===== src/rtl/mux_pkg.sv =====
// Shared types for the 2:1 source arbiter: source identifiers and output-register states.
package mux_pkg;

  typedef enum logic {SRC_A = 1'b0, SRC_B = 1'b1} src_e;

  typedef enum logic {ST_EMPTY = 1'b0, ST_FULL = 1'b1} arb_st_e;

  function automatic src_e other_src(input src_e s);
    return (s == SRC_A) ? SRC_B : SRC_A;
  endfunction

endpackage


===== src/rtl/rr_arb2.sv =====
// Two-way round-robin grant: a lone requester wins, a tie goes to the source not served last,
// and an active lock pins the grant to the locked source.
module rr_arb2
  import mux_pkg::*;
(
  input  logic [1:0] req,
  input  src_e       last_src,
  input  logic       lock,
  input  src_e       lock_src,
  output src_e       gnt,
  output logic       gnt_vld
);

  always_comb begin
    gnt     = SRC_A;
    gnt_vld = 1'b0;
    if (lock) begin
      // While locked the other source is ignored even if the locked one is idle.
      gnt     = lock_src;
      gnt_vld = (lock_src == SRC_B) ? req[1] : req[0];
    end else begin
      unique case (req)
        2'b01: begin
          gnt     = SRC_A;
          gnt_vld = 1'b1;
        end
        2'b10: begin
          gnt     = SRC_B;
          gnt_vld = 1'b1;
        end
        2'b11: begin
          gnt     = other_src(last_src);
          gnt_vld = 1'b1;
        end
        default: begin
          gnt     = SRC_A;
          gnt_vld = 1'b0;
        end
      endcase
    end
  end

endmodule


===== src/rtl/mux_src_arbiter.sv =====
// Arbitrates two valid/ready sources into one registered beat and drives the downstream mux select.
// Optional packet locking via a_last/b_last/out_last when MUX_ARB_LOCK_EN is defined.
module mux_src_arbiter
  import mux_pkg::*;
#(
  parameter int DATA_W = 1
) (
  input  logic              clk,
  input  logic              rst_n,
  input  logic              a_valid,
  output logic              a_ready,
  input  logic [DATA_W-1:0] a_data,
  input  logic              b_valid,
  output logic              b_ready,
  input  logic [DATA_W-1:0] b_data,
  output logic              out_valid,
  input  logic              out_ready,
  output logic [DATA_W-1:0] out_data,
`ifdef MUX_ARB_LOCK_EN
  input  logic              a_last,
  input  logic              b_last,
  output logic              out_last,
`endif
  output logic              sel
);

  arb_st_e           state_q, state_d;
  logic [DATA_W-1:0] data_q, data_d;
  src_e              sel_q, sel_d;
  src_e              rr_q, rr_d;
  src_e              gnt;
  logic              gnt_vld;
  logic              can_load;
  logic              accept;
  logic              lock_active;

`ifdef MUX_ARB_LOCK_EN
  logic lock_q, lock_d;
  logic last_q, last_d;
  assign lock_active = lock_q;
`else
  assign lock_active = 1'b0;
`endif

  // The locked source is always the one served last, so rr_q doubles as the lock owner.
  rr_arb2 u_rr_arb2 (
    .req      ({b_valid, a_valid}),
    .last_src (rr_q),
    .lock     (lock_active),
    .lock_src (rr_q),
    .gnt      (gnt),
    .gnt_vld  (gnt_vld)
  );

  assign can_load = (state_q == ST_EMPTY) || out_ready;
  assign accept   = can_load && gnt_vld;
  assign a_ready  = accept && (gnt == SRC_A);
  assign b_ready  = accept && (gnt == SRC_B);

  always_comb begin
    state_d = state_q;
    data_d  = data_q;
    sel_d   = sel_q;
    rr_d    = rr_q;
`ifdef MUX_ARB_LOCK_EN
    lock_d  = lock_q;
    last_d  = last_q;
`endif
    if (accept) begin
      state_d = ST_FULL;
      data_d  = (gnt == SRC_B) ? b_data : a_data;
      sel_d   = gnt;
      rr_d    = gnt;
`ifdef MUX_ARB_LOCK_EN
      last_d  = (gnt == SRC_B) ? b_last : a_last;
      lock_d  = !last_d;
`endif
    end else if ((state_q == ST_FULL) && out_ready) begin
      state_d = ST_EMPTY;
    end
  end

  // rr_q resets to B so the first tie after reset goes to A.
  always_ff @(posedge clk or negedge rst_n) begin
    if (!rst_n) begin
      state_q <= ST_EMPTY;
      data_q  <= '0;
      sel_q   <= SRC_A;
      rr_q    <= SRC_B;
`ifdef MUX_ARB_LOCK_EN
      lock_q  <= 1'b0;
      last_q  <= 1'b0;
`endif
    end else begin
      state_q <= state_d;
      data_q  <= data_d;
      sel_q   <= sel_d;
      rr_q    <= rr_d;
`ifdef MUX_ARB_LOCK_EN
      lock_q  <= lock_d;
      last_q  <= last_d;
`endif
    end
  end

  assign out_valid = (state_q == ST_FULL);
  assign out_data  = data_q;
  assign sel       = sel_q;
`ifdef MUX_ARB_LOCK_EN
  assign out_last  = last_q;
`endif

endmodule


===== config.mk =====
export PLATFORM = ihp-sg13g2
export DESIGN_NAME = mux_src_arbiter
export DESIGN_NICKNAME = d
export VERILOG_FILES = /design/src/rtl/mux_pkg.sv /design/src/rtl/rr_arb2.sv /design/src/rtl/mux_src_arbiter.sv
export SDC_FILE = /design/constraint.sdc
export NUM_CORES = 1
export LEC_CHECK = 0
export ABC_CLOCK_PERIOD_IN_PS = 850
export BUFFER_PORTS_ARGS = -buffer_cell sg13g2_buf_1
export CAP_MARGIN = 20
export CORE_AREA = 35 35 98 101
export CTS_CLUSTER_DIAMETER = 150
export DETAILED_ROUTE_END_ITERATION = 16
export DIE_AREA = 0 0 133 136
export PLACE_DENSITY = 0.31
export SYNTH_ARGS = -nofsm -noshare
export SYNTH_HDL_FRONTEND = slang
export SYNTH_SLANG_ARGS = --single-unit

===== constraint.sdc =====
create_clock -name clk -period 0.85 [get_ports clk]
set_clock_uncertainty 0.15 [all_clocks]
set_input_delay 0.0425 -clock clk [delete_from_list [all_inputs] [get_ports clk]]
set_output_delay 0.0425 -clock clk [all_outputs]
set_load 0.03 [all_outputs]

===== ihp-sg13g2_excerpts/config.mk =====
# Excerpt of ihp-sg13g2/config.mk
# The design's config.mk overrides what is set with ?=.
export DONT_USE_CELLS += \
sg13g2_lgcp_1 \
sg13g2_sighold \
sg13g2_slgcp_1 \
sg13g2_dfrbp_2
export IO_PLACER_V ?= Metal2
export IO_PLACER_H ?= Metal3
export CORE_MARGIN ?= 17.5
export PLACE_DENSITY ?= 0.65
export MIN_ROUTING_LAYER    ?= Metal2
export MAX_ROUTING_LAYER    ?= Metal5

===== ihp-sg13g2_excerpts/tech.lef =====
# Excerpt of ihp-sg13g2/lef/sg13g2_tech.lef
LAYER Metal1
  TYPE ROUTING ;
  DIRECTION HORIZONTAL ;
  PITCH 0.42 ;
  WIDTH 0.16 ;
END Metal1
LAYER Metal2
  TYPE ROUTING ;
  DIRECTION VERTICAL ;
  PITCH 0.48 ;
  WIDTH 0.20 ;
END Metal2
LAYER Metal3
  TYPE ROUTING ;
  DIRECTION HORIZONTAL ;
  PITCH 0.42 ;
  WIDTH 0.20 ;
END Metal3
LAYER Metal4
  TYPE ROUTING ;
  DIRECTION VERTICAL ;
  PITCH 0.48 ;
  WIDTH 0.20 ;
END Metal4
LAYER Metal5
  TYPE ROUTING ;
  DIRECTION HORIZONTAL ;
  PITCH 0.42 ;
  WIDTH 0.20 ;
END Metal5
# Excerpt of ihp-sg13g2/lef/sg13g2_stdcell.lef
SITE CoreSite
  CLASS CORE ;
  SIZE 0.48 BY 3.78 ;
END CoreSite

===== ihp-sg13g2_excerpts/setRC.tcl =====
# Excerpt of ihp-sg13g2/setRC.tcl
# kohm/um and pF/um, for estimates until the routed wires are extracted.
set_layer_rc -layer Metal2 -resistance 2.53519E-03 -capacitance 1.69121E-04
set_layer_rc -layer Metal3 -resistance 1.54329E-03 -capacitance 1.82832E-04
set_layer_rc -layer Metal4 -resistance 6.31424E-04 -capacitance 1.66454E-04
set_layer_rc -layer Metal5 -resistance 6.84051E-04 -capacitance 8.57431E-05
set_wire_rc -signal -resistance 2.07259E-03 -capacitance 1.73072E-04
set_wire_rc -clock -resistance 2.48603E-03 -capacitance 1.44812E-04

===== ihp-sg13g2_excerpts/cells.lib =====
/* Parts of the Liberty data used for synthesis and timing (excerpt, values as in the source).
   Cells: for some kinds of gate, the type with the most total area after synthesis of run 1. Some
   cells of the worst setup path after synthesis of run 1 are included. Delay tables are given for
   some arcs of that path, cut to the rows and columns near its slews and loads. Where several
   tables fit an arc's edges, the slowest sets its delay; tables that set no delay on this path are
   left out. Other cells, attributes and tables are omitted. */
/* ihp-sg13g2/lib/sg13g2_stdcell_typ_1p20V_25C.lib */
library (sg13g2_stdcell_typ_1p20V_25C) {
  delay_model : table_lookup;
  capacitive_load_unit (1,pf);
  leakage_power_unit : "1pW";
  time_unit : "1ns";
  voltage_unit : "1V";
  nom_temperature : 25;
  nom_voltage : 1.2;
  operating_conditions (sg13g2_stdcell_typ_1p20V_25C) {
    process : 1;
    temperature : 25;
    voltage : 1.2;
  }
  lu_table_template (TIMING_DELAY_7x7ds1) {
    variable_1 : input_net_transition;
    variable_2 : total_output_net_capacitance;
  }
  cell (sg13g2_dfrbpq_1) {
    area : 48.9888;
    cell_leakage_power : 510.516;
    pin (Q) {
      direction : "output";
      function : "IQ";
      timing () {
        related_pin : "CLK";
        timing_sense : non_unate;
        timing_type : rising_edge;
        cell_rise (TIMING_DELAY_7x7ds1) {
          index_1 ("0.0186, 0.0966");
          index_2 ("0.0234, 0.039, 0.0648");
          values ( \
            "0.221556, 0.264872, 0.336742", \
            "0.259702, 0.303134, 0.374646" \
          );
        }
      }
    }
    pin (CLK) {
      direction : "input";
      capacitance : 0.00276968;
    }
    pin (D) {
      direction : "input";
      capacitance : 0.00141962;
    }
    pin (RESET_B) {
      direction : "input";
      capacitance : 0.00508666;
    }
    ff (IQ,IQN) {
      clear : "RESET_B'";
      clocked_on : "CLK";
      next_state : "D";
    }
  }
  cell (sg13g2_mux2_1) {
    area : 18.144;
    cell_leakage_power : 246.339;
    pin (X) {
      direction : "output";
      function : "(!S*A0)+(S*A1)";
      timing () {
        related_pin : "S";
        timing_sense : negative_unate;
        timing_type : combinational;
        when : "(A0 * !A1)";
        cell_fall (TIMING_DELAY_7x7ds1) {
          index_1 ("0.174, 0.3294");
          index_2 ("0.001, 0.0234");
          values ( \
            "0.193266, 0.259153", \
            "0.223782, 0.289763" \
          );
        }
      }
    }
    pin (A0) {
      direction : "input";
      capacitance : 0.00278055;
    }
    pin (A1) {
      direction : "input";
      capacitance : 0.00288461;
    }
    pin (S) {
      direction : "input";
      capacitance : 0.00505031;
    }
  }
  cell (sg13g2_nand2b_1) {
    area : 9.072;
    pin (Y) {
      direction : "output";
      function : "!(!A_N*B)";
      timing () {
        related_pin : "B";
        timing_sense : negative_unate;
        timing_type : combinational;
        cell_fall (TIMING_DELAY_7x7ds1) {
          index_1 ("0.0186, 0.0966, 0.174, 0.3294");
          index_2 ("0.001, 0.0234");
          values ( \
            "0.0378554, 0.132506", \
            "0.0611691, 0.167966", \
            "0.0754259, 0.198831", \
            "0.0940075, 0.24977" \
          );
        }
      }
    }
    pin (A_N) {
      direction : "input";
      capacitance : 0.00224218;
    }
    pin (B) {
      direction : "input";
      capacitance : 0.00302537;
    }
  }
  cell (sg13g2_nor2_1) {
    area : 7.2576;
    cell_leakage_power : 82.9235;
    pin (Y) {
      direction : "output";
      function : "!(A+B)";
    }
    pin (A) {
      direction : "input";
      capacitance : 0.00304068;
    }
    pin (B) {
      direction : "input";
      capacitance : 0.00291906;
    }
  }
  cell (sg13g2_o21ai_1) {
    area : 9.072;
    pin (Y) {
      direction : "output";
      function : "!((A1+A2)*B1)";
      timing () {
        related_pin : "B1";
        timing_sense : negative_unate;
        timing_type : combinational;
        when : "(!A1 * A2)";
        cell_rise (TIMING_DELAY_7x7ds1) {
          index_1 ("0.0186, 0.0966, 0.174");
          index_2 ("0.001, 0.0234");
          values ( \
            "0.0262113, 0.103863", \
            "0.049992, 0.147256", \
            "0.0625123, 0.18345" \
          );
        }
      }
    }
    pin (A1) {
      direction : "input";
      capacitance : 0.00337155;
    }
    pin (A2) {
      direction : "input";
      capacitance : 0.0033406;
    }
    pin (B1) {
      direction : "input";
      capacitance : 0.00320963;
    }
  }
}

==> Word level (Yosys, flattened, before mapping) <==
Index checks and enable logic that the tools add are counted.
{ "op_classes": {"addsub": 0, "mul": 0, "div_mod_pow": 0, "n_lt_le_gt_ge": 0, "eq_ne": 3, "shifts": 0, "muxes": 6, "bitwise_logic": 2, "n_reduce_logical": 7} }
{ "op_table": {"columns": ["op", "n"], "rows": [
  ["1-bit two-way mux", 5],
  ["2-bit equality test (second input constant)", 2],
  ["1-bit logical AND", 4],
  ["3-bit OR reduction", 1],
  ["2-bit by 1-bit equality test with 1-bit output (second input constant)", 1],
  ["1-bit inverter", 2],
  ["1-bit one-hot mux with 2 select lines", 1],
  ["2-bit nonzero test", 1],
  ["1-bit logical OR", 1]
]} }
{ "totals": {"ff_bits": 4, "latchBits": 0, "ram_bits": 0, "romBits": 0, "in_bits": 7, "out_inout_bits": 5, "word_cells": 22, "mem_count": 0} }

==> Logic depth before layout (Yosys ltp) <==
Gate-level depths: netlist of run 1.
{ "logic_depth": {"ltp_word": 5, "ltp_mapped": 3, "depth_no_buf": 3} }

==> Hierarchy <==
A second synthesis of run 1 with hierarchy kept.
{ "hier_totals": {"hier_cells": 24, "area_unflattened_um2": 401.0} }
{ "by_module_without_submodules": {"columns": ["mod", "instances", "cells_per_inst", "area_each_um2", "seq_area_each_um2"], "rows": [
  ["mux_src_arbiter", 1, 16, 335.7, 196.0],
  ["rr_arb2", 1, 8, 65.3, 0.0]
]} }

==> Worst setup path after synthesis of run 1 <==
Ideal clock, no wire load.
{ "synth_path": {"path_kind": "register to register", "start": "register state_q, in the netlist out_valid", "end": "register sel_q, in the netlist sel", "setup_time_ns": 0.122, "t_arrival_ns": 0.663, "required_time_ns": 0.578, "path_slack_ns": -0.085, "path_stages_with_launch": 4, "path_buffers": 0, "period_less_slack_ns": 0.935, "path_cell_list": "dfrbpq_1 nand2b_1 o21ai_1 mux2_1"} }
{ "synth_between": {"elab_chain_len": 3} }
{ "synth_rtl": {"columns": ["item", "line", "source"], "rows": [
  ["start: declaration", "mux_src_arbiter.sv:27", "arb_st_e state_q, state_d;"],
  ["start signal: assignment", "mux_src_arbiter.sv:95", "state_q <= state_d;"],
  ["1-bit inverter", "mux_src_arbiter.sv:55", "assign can_load = (state_q == ST_EMPTY) || out_ready;"],
  ["1-bit logical OR", "mux_src_arbiter.sv:55", null],
  ["1-bit logical AND", "mux_src_arbiter.sv:56", "assign accept = can_load && gnt_vld;"],
  ["end signal: assignment", "mux_src_arbiter.sv:97", "sel_q <= sel_d;"],
  ["end: declaration", "mux_src_arbiter.sv:29", "src_e sel_q, sel_d;"]
]} }
Every way passes these cells.
A chain may end at the register's enable or synchronous reset.

==> Final worst setup path of run 1 <==
Same ends and word-level chain as after synthesis.

==> Cells and area after synthesis of run 1, for the excerpt's cell types <==
{ "synth_cell_usage": {"columns": ["cell_type", "n", "total_area_um2"], "rows": [
  ["dfrbpq_1", 4, 196.0],
  ["mux2_1", 2, 36.3],
  ["nor2_1", 3, 21.8],
  ["nand2b_1", 2, 18.1],
  ["o21ai_1", 1, 9.1],
  ["types not in the excerpt (6)", 10, 87.1],
  ["total", 22, 368.3]
]} }

==> Slew, load and delay along the worst setup path after synthesis of run 1 <==
Ideal clock, no wire load.
{ "synth_path_start": {"path_kind": "register to register", "launch_clk_at_ns": 0.0000} }
{ "synth_arcs": {"columns": ["cell_type", "arc", "edges", "input_slew_ns", "fanout", "load_cap_pF", "cell_delay_ns"], "rows": [
  ["dfrbpq_1", "CLK -> Q", "rise -> rise", 0.0000, 3, 0.0362, 0.2480],
  ["nand2b_1", "B -> Y", "rise -> fall", 0.1544, 2, 0.0060, 0.0982],
  ["o21ai_1", "B1 -> Y", "fall -> rise", 0.0631, 5, 0.0194, 0.1126],
  ["mux2_1", "S -> X", "rise -> fall", 0.2228, 1, 0.0014, 0.2041]
]} }
{ "synth_capture": {"t_arrival_ns": 0.6629, "required_time_ns": 0.5776, "path_slack_ns": -0.0853} }

==> results of run 1 <==
-- kinds of logic (layout without fill, tap and decap cells) --
logic type | Yosys count | in the layout | synth area share, %
AO/OA/AOI/OAI | 4 | 4 | 12.80
buffers and inverters | 3 | 32 | 4.434
AND/OR/NAND/NOR | 9 | 9 | 19.71
multiplexers | 2 | 2 | 9.853
flip-flops | 4 | 4 | 53.21
-- cells in the final DEF, fill, tap and decap left out --
master | Yosys | final
dlygate4sd3_1 | 0 | 2
a221oi_1 | 1 | 1
nand2b_2 | 0 | 1
inv_1 | 3 | 3
mux2_1 | 2 | 2
nand2_1 | 2 | 2
nor2_2 | 0 | 2
nor2_1 | 3 | 1
and2_1 | 2 | 2
o21ai_1 | 1 | 1
dfrbpq_2 | 0 | 1
buf_4 | 0 | 1
buf_8 | 0 | 1
dfrbpq_1 | 4 | 3
a22oi_1 | 1 | 1
nand2b_1 | 2 | 1
a21o_1 | 1 | 1
buf_1 | 0 | 21
buf_2 | 0 | 4
-- routing by layer --
layer   up-vias  global-route usage, %  routed length (µm)
Metal5        -                      0                   0
Metal3        0                  2.619                 874
Metal1      134                      -                   -
Metal4        0                      0                   0
Metal2      105                  1.217                 329
-- power breakdown --
part / total, µW / internal (µW) / switching [µW]
Clock: 134 / 82.1 / 51.6
Sequential: 287 / 280 / 7.89
Combinational: 134 / 66.5 / 67.4
Total: 555 / 428 / 127
-- stage by stage --
stage	util, %	instances	setup TNS (ns)	instance area [µm²]	hold slack, ns
finish	16.89	51	-0.2711	642.3	-0.002154
global route	16.89	51	-0.4953	642.3	0.01792
CTS	16.32	50	-0.2623	620.5	-0.01626
detailed placement	12.21	35	-0.03821	464.5	0.1131
global placement	12.21	35	-0.1375	464.5	0.1301
floorplan	-	22	-0.05823	370.1	-0.01049
-- registers in the layout, summed over array words and instances (netlist names) --
register / count
out_valid: 1
out_data: 1
sel: 1
rr_q: 1
-- synth_stat cells (all sizes together) --
cell type	n
and2	2
a21o	1
nor2	3
a221oi	1
a22oi	1
inv	3
nand2	2
dfrbpq	4
o21ai	1
nand2b	2
mux2	2
-- tightest hold or removal path: cells and delay by family --
kind	cells	cell delay (ns)
buffers and inverters	1	0.08
and+or+nand+nor	2	0.10
-- area by class of cell --
cell class | count | area share (%)
Timing Repair Buffer | 25 | 35.03
Sequential cell | 4 | 30.79
Multi-Input combinational cell | 15 | 26.27
Clock buffer | 4 | 5.367
Inverter | 3 | 2.542
-- path summary, 6_finish.rpt --
kind,end,cells after the start
max reg2reg,sel$_DFFE_PN0P_,4
min in group asynchronous,sel$_DFFE_PN0P_,2
max,sel$_DFFE_PN0P_,4
max in group asynchronous,out_data$_DFFE_PN0P_,2
min,out_valid$_DFFE_PN0P_,3
min reg2reg,out_data$_DFFE_PN0P_,2
-- timing repair --
item                       CTS  global route
hold buffers                 2             0
setup buffers                9             1
resized for setup            5             3
hold endpoints to repair     4             0
setup endpoints to repair    4             5
pin swaps                    2             1
==> reports/metrics.cfg, run 1 <==
[layout]
fillers = 290
drive_gt1_share_pct = 19.61
num_antenna_cells = 0
fin_nets = 59
areaGrowthSynthToFinish_pct = 74.38
multiInputGateArea_um2 = 168.7
seq_area_um2 = 197.8

[power]
vdd_drop_max_mv = 1.685
power_uw = 555.2
power_density_nw_per_um2 = 864.4
p_leak_uw = 0.1990

[floorplanning]
initial_core_util_pct = 9.685
dieHeight_um = 136
die_w_um = 133
taps = 0
die-area_um2 = 18090
coreArea_um2 = 3803
pin_count = 12
placementRows = 16

[synthesis]
synth_warnings = 1
ys_seq_area_share_pct = 53.21
synth.distinct_cells = 11
syn_avg_cell_area_um2 = 16.74
synth-seq-cells = 4
synth_top_area_share_pct = 53.21
synthesis.area_um2 = 368.3
synthesis.nets = 29
ys_top_cells_by_area = dfrbpq_1 (53%), mux2_1 (9.9%), nor2_1 (5.9%)
syn_inst = 22
synth.largest_area_cell = dfrbpq_1

[critical_path]
r2r_start = out_valid$_DFFE_PN0P_
cp_num_buf_inv = 1
cpLargestDelayFamily = flip-flops
path_class = register to register
required_ns = 0.73
cp_slowest_cell = dfrbpq_2
cp.arrival_ns = 0.80
crit_start = out_valid$_DFFE_PN0P_
r2r_slack_ns = -0.07
crit_path_end_kind = register
start_kind = register
worst-path-max-fanout = 4
crit_path_max_incr_delay_ns = 0.18
cp_cell_sequence = nand2b_1, o21ai_1, buf_2, mux2_1

[global_routing]
grt_max_degree = 5
antenna_found_initial = 0
grtUsageTotal_pct = 1.007
grt_pass1_vias = 292
grt_pass1_wl_um = 1792
grt-ovfl-total = 0

[drt]
antenna_left = 0
avgRoutedWirePerCell_um = 23.61
vias_per_cell = 4.686
firstDrtPassIters = 2
post-route-drc-count = 0
vias = 239
dr.first_iter.drc_count = 4
routed_wl_um = 1204

[clock_tree]
cts_max_level = 1
numCtsBuffers = 3
cts-root-buf = buf_2
cts_tree = built
cts_buffer_depth = 2
clock_sinks = 4
clk_pin_slew_ns = 0.04
clk_latency_ns = 0.14

[placement]
dpl.hpwl_um = 1001
post-place-ws_ns = -0.02062
port_buffers = 11
gp_congestion = 0.5293

[flow_run]
max_cap_viol_count = 0

[timing]
setup_violations = 5
postLayoutSetupSlackWorst_ns = -0.07064
hold_slack_ns = -0.002154
worst-slew-pin-transition_ns = 0.2241
rsz0062_at_grt = yes
min_period_ns = 0.9206
slew_headroom_pct = 91.06
slew_violations = 0
hold_violations = 1
fanout_violations = 0
finalCritPeriodShare_pct = 108.3
fmax_mhz = 1086

[hold_path]
hp-start = a_valid
hold_class = input port to register

[status]
status = finished, violations left
violations = hold timing, setup timing

(Power assumes the default switching activity.)
==> run 2: changes to the inputs <==
- CTS_BUF_LIST: not set -> sg13g2_buf_8
==> run 2 against run 1 <==
Effect of this change:
- the flow finishes with violations (setup timing)
- clock power rose by 150%
- final cell count fell by 9.8%
- sequential power barely moved
- register-to-register slack barely moved
- critical path type unchanged
- critical endpoint unchanged
- highest routed layer unchanged
==> reports/metrics.cfg, run 2 (synthesis results as in run 1) <==
[floorplanning]
taps = 0
dieHeight_um = 136
initial_core_util_pct = 9.685
die-area_um2 = 18090
pin_count = 12
coreArea_um2 = 3803
placementRows = 16
die_w_um = 133

[hold_path]
hold_class = input port to async pin

[clock_tree]
clk_latency_ns = 0.12
numCtsBuffers = 3
cts_buffer_depth = 2
clock_sinks = 4
cts_tree = built
clk_pin_slew_ns = 0.02
ctsHoldBuffers = 0
cts_max_level = 1
cts-root-buf = buf_8

[critical_path]
path_class = register to register
rr_endpoint = sel$_DFFE_PN0P_
r2r_start = out_valid$_DFFE_PN0P_
r2r_slack_ns = -0.06
required_ns = 0.70
crit_path_max_incr_delay_ns = 0.18
cp_cell_sequence = nand2b_1, o21ai_1, buf_2, mux2_1
reg2regPathDepth = 4
crit_start = out_valid$_DFFE_PN0P_
start_kind = register
crit_path_end_kind = register
cp.arrival_ns = 0.76
cp_slowest_cell = dfrbpq_2
cpLargestDelayFamily = flip-flops
worst-path-max-fanout = 4
cp_num_buf_inv = 1

[drt]
vias = 224
avgRoutedWirePerCell_um = 25.70
firstDrtPassIters = 2
routed_wl_um = 1182
vias_per_cell = 4.870
wl_metal2_um = 311
dr.first_iter.drc_count = 3
metal4WireLength_um = 0
antenna_left = 0
post-route-drc-count = 0
wl_metal3_um = 870

[status]
violations = setup timing
status = finished, violations left

[power]
power_uw = 741.0
p_int_uw = 596.4
p_sw_share_pct = 19.49
power_density_nw_per_um2 = 1187
vdd_drop_max_mv = 2.203
combPwrFrac_pct = 16.0
power_frac_clock_pct = 45.1
p_sw_uw = 144.4
power_frac_seq_pct = 38.9
p_leak_uw = 0.1992

[timing]
slew_headroom_pct = 92.08
fmax_mhz = 1104
setup_violations = 5
finalCritPeriodShare_pct = 106.6
rsz0062_at_grt = yes
hold_violations = 0
min_period_ns = 0.9057
slew_violations = 0
postLayoutSetupSlackWorst_ns = -0.05569
fanout_violations = 0
worst-slew-pin-transition_ns = 0.1986

[layout]
final_cell_mix = buf_1 (17), inv_1 (4), buf_8 (4), dfrbpq_1 (3)
fin_nets = 54
num_antenna_cells = 0
fillers = 294
drive_gt1_share_pct = 21.74
mostFrequentLayoutCell = buf_1
areaGrowthSynthToFinish_pct = 69.46

[global_routing]
antenna_found_initial = 0
grt_pass1_vias = 263
grtUsageTotal_pct = 0.9741
grt_max_degree = 5
grt_pass1_wl_um = 1684
grt-ovfl-total = 0

[placement]
post-place-ws_ns = -0.02062
gp_congestion = 0.5293
port_buffers = 11
dpl.hpwl_um = 1001

[flow_run]
max_cap_viol_count = 0

## run 2: cell count changes in the layout (fill, tap and decap cells not counted), moves of 2 or more
cell and delta:
dlygate4sd3_1 -2, buf_8 +3, buf_2 -2, buf_1 -4
## run 2: timing repair
action	CTS	global route
gates resized for setup	5	2
setup buffers	5	2
endpoints found under the setup margin	4	5
pin swaps	1	0
hold endpoints to repair	0	0
gates cloned	0	0
## run 2: layout make-up
cell class	count	area, µm²	area share [%]
Sequential cell	4	197.8	31.69
Multi-Input combinational cell	15	168.7	27.03
Timing Repair Buffer	20	165.1	26.45
Clock buffer	3	70.76	11.34
Inverter	3	16.33	2.616
Clock inverter	1	5.443	0.8721
## run 2: how the worst max path moves through the flow
| stage | end | slack (ns) | depth (start not counted) |
|---|---|---|---|
| final | sel$_DFFE_PN0P_ | -0.06 | 4 |
| after CTS | sel$_DFFE_PN0P_ | -0.05 | 4 |
| after detailed placement | rr_q$_DFFE_PN1P_ | -0.02 | 3 |
| after global routing | sel$_DFFE_PN0P_ | -0.07 | 4 |
| after floorplan | sel$_DFFE_PN0P_ | -0.03 | 3 |
| after global placement | sel$_DFFE_PN0P_ | -0.06 | 3 |
## run 2: through the flow
stage          setup TNS, ns  instances  cell area (µm²)  hold WS, ns  utilization, %
3_3_place_gp         -0.1375         35            464.5       0.1301           12.21
5_1_grt              -0.3446         46            624.2      0.02836           16.41
6_report             -0.1440         46            624.2      0.01134           16.41
2_1_floorplan       -0.05823         22            370.1     -0.01049               -
4_1_cts              -0.1841         44            600.6     0.003473           15.79
3_5_place_dp        -0.03821         35            464.5       0.1131           12.21
## run 2: power groups by stage
stage | clock, µW | sequential, µW | combinational (µW)
6_report | 334 | 288 | 119
2_1_floorplan | 0 | 305 | 42.7
3_3_place_gp | 0 | 290 | 98.3
3_5_place_dp | 0 | 289 | 96.1
4_1_cts | 341 | 289 | 114
5_1_grt | 354 | 290 | 128
## run 2: worst register-to-register path, stage by stage (launching register included)
cell      delay [ns]
dfrbpq_2        0.18
nand2b_1        0.07
o21ai_1         0.10
buf_2           0.14
mux2_1          0.16
## run 2: per-layer routing
metal | part of all wire (%) | global-route usage (%) | vias to the layer above
Metal1 | - | - | 126
Metal2 | 26 | 1.141 | 98
Metal3 | 74 | 2.560 | 0
Metal4 | 0 | 0 | 0
Metal5 | 0 | 0 | -
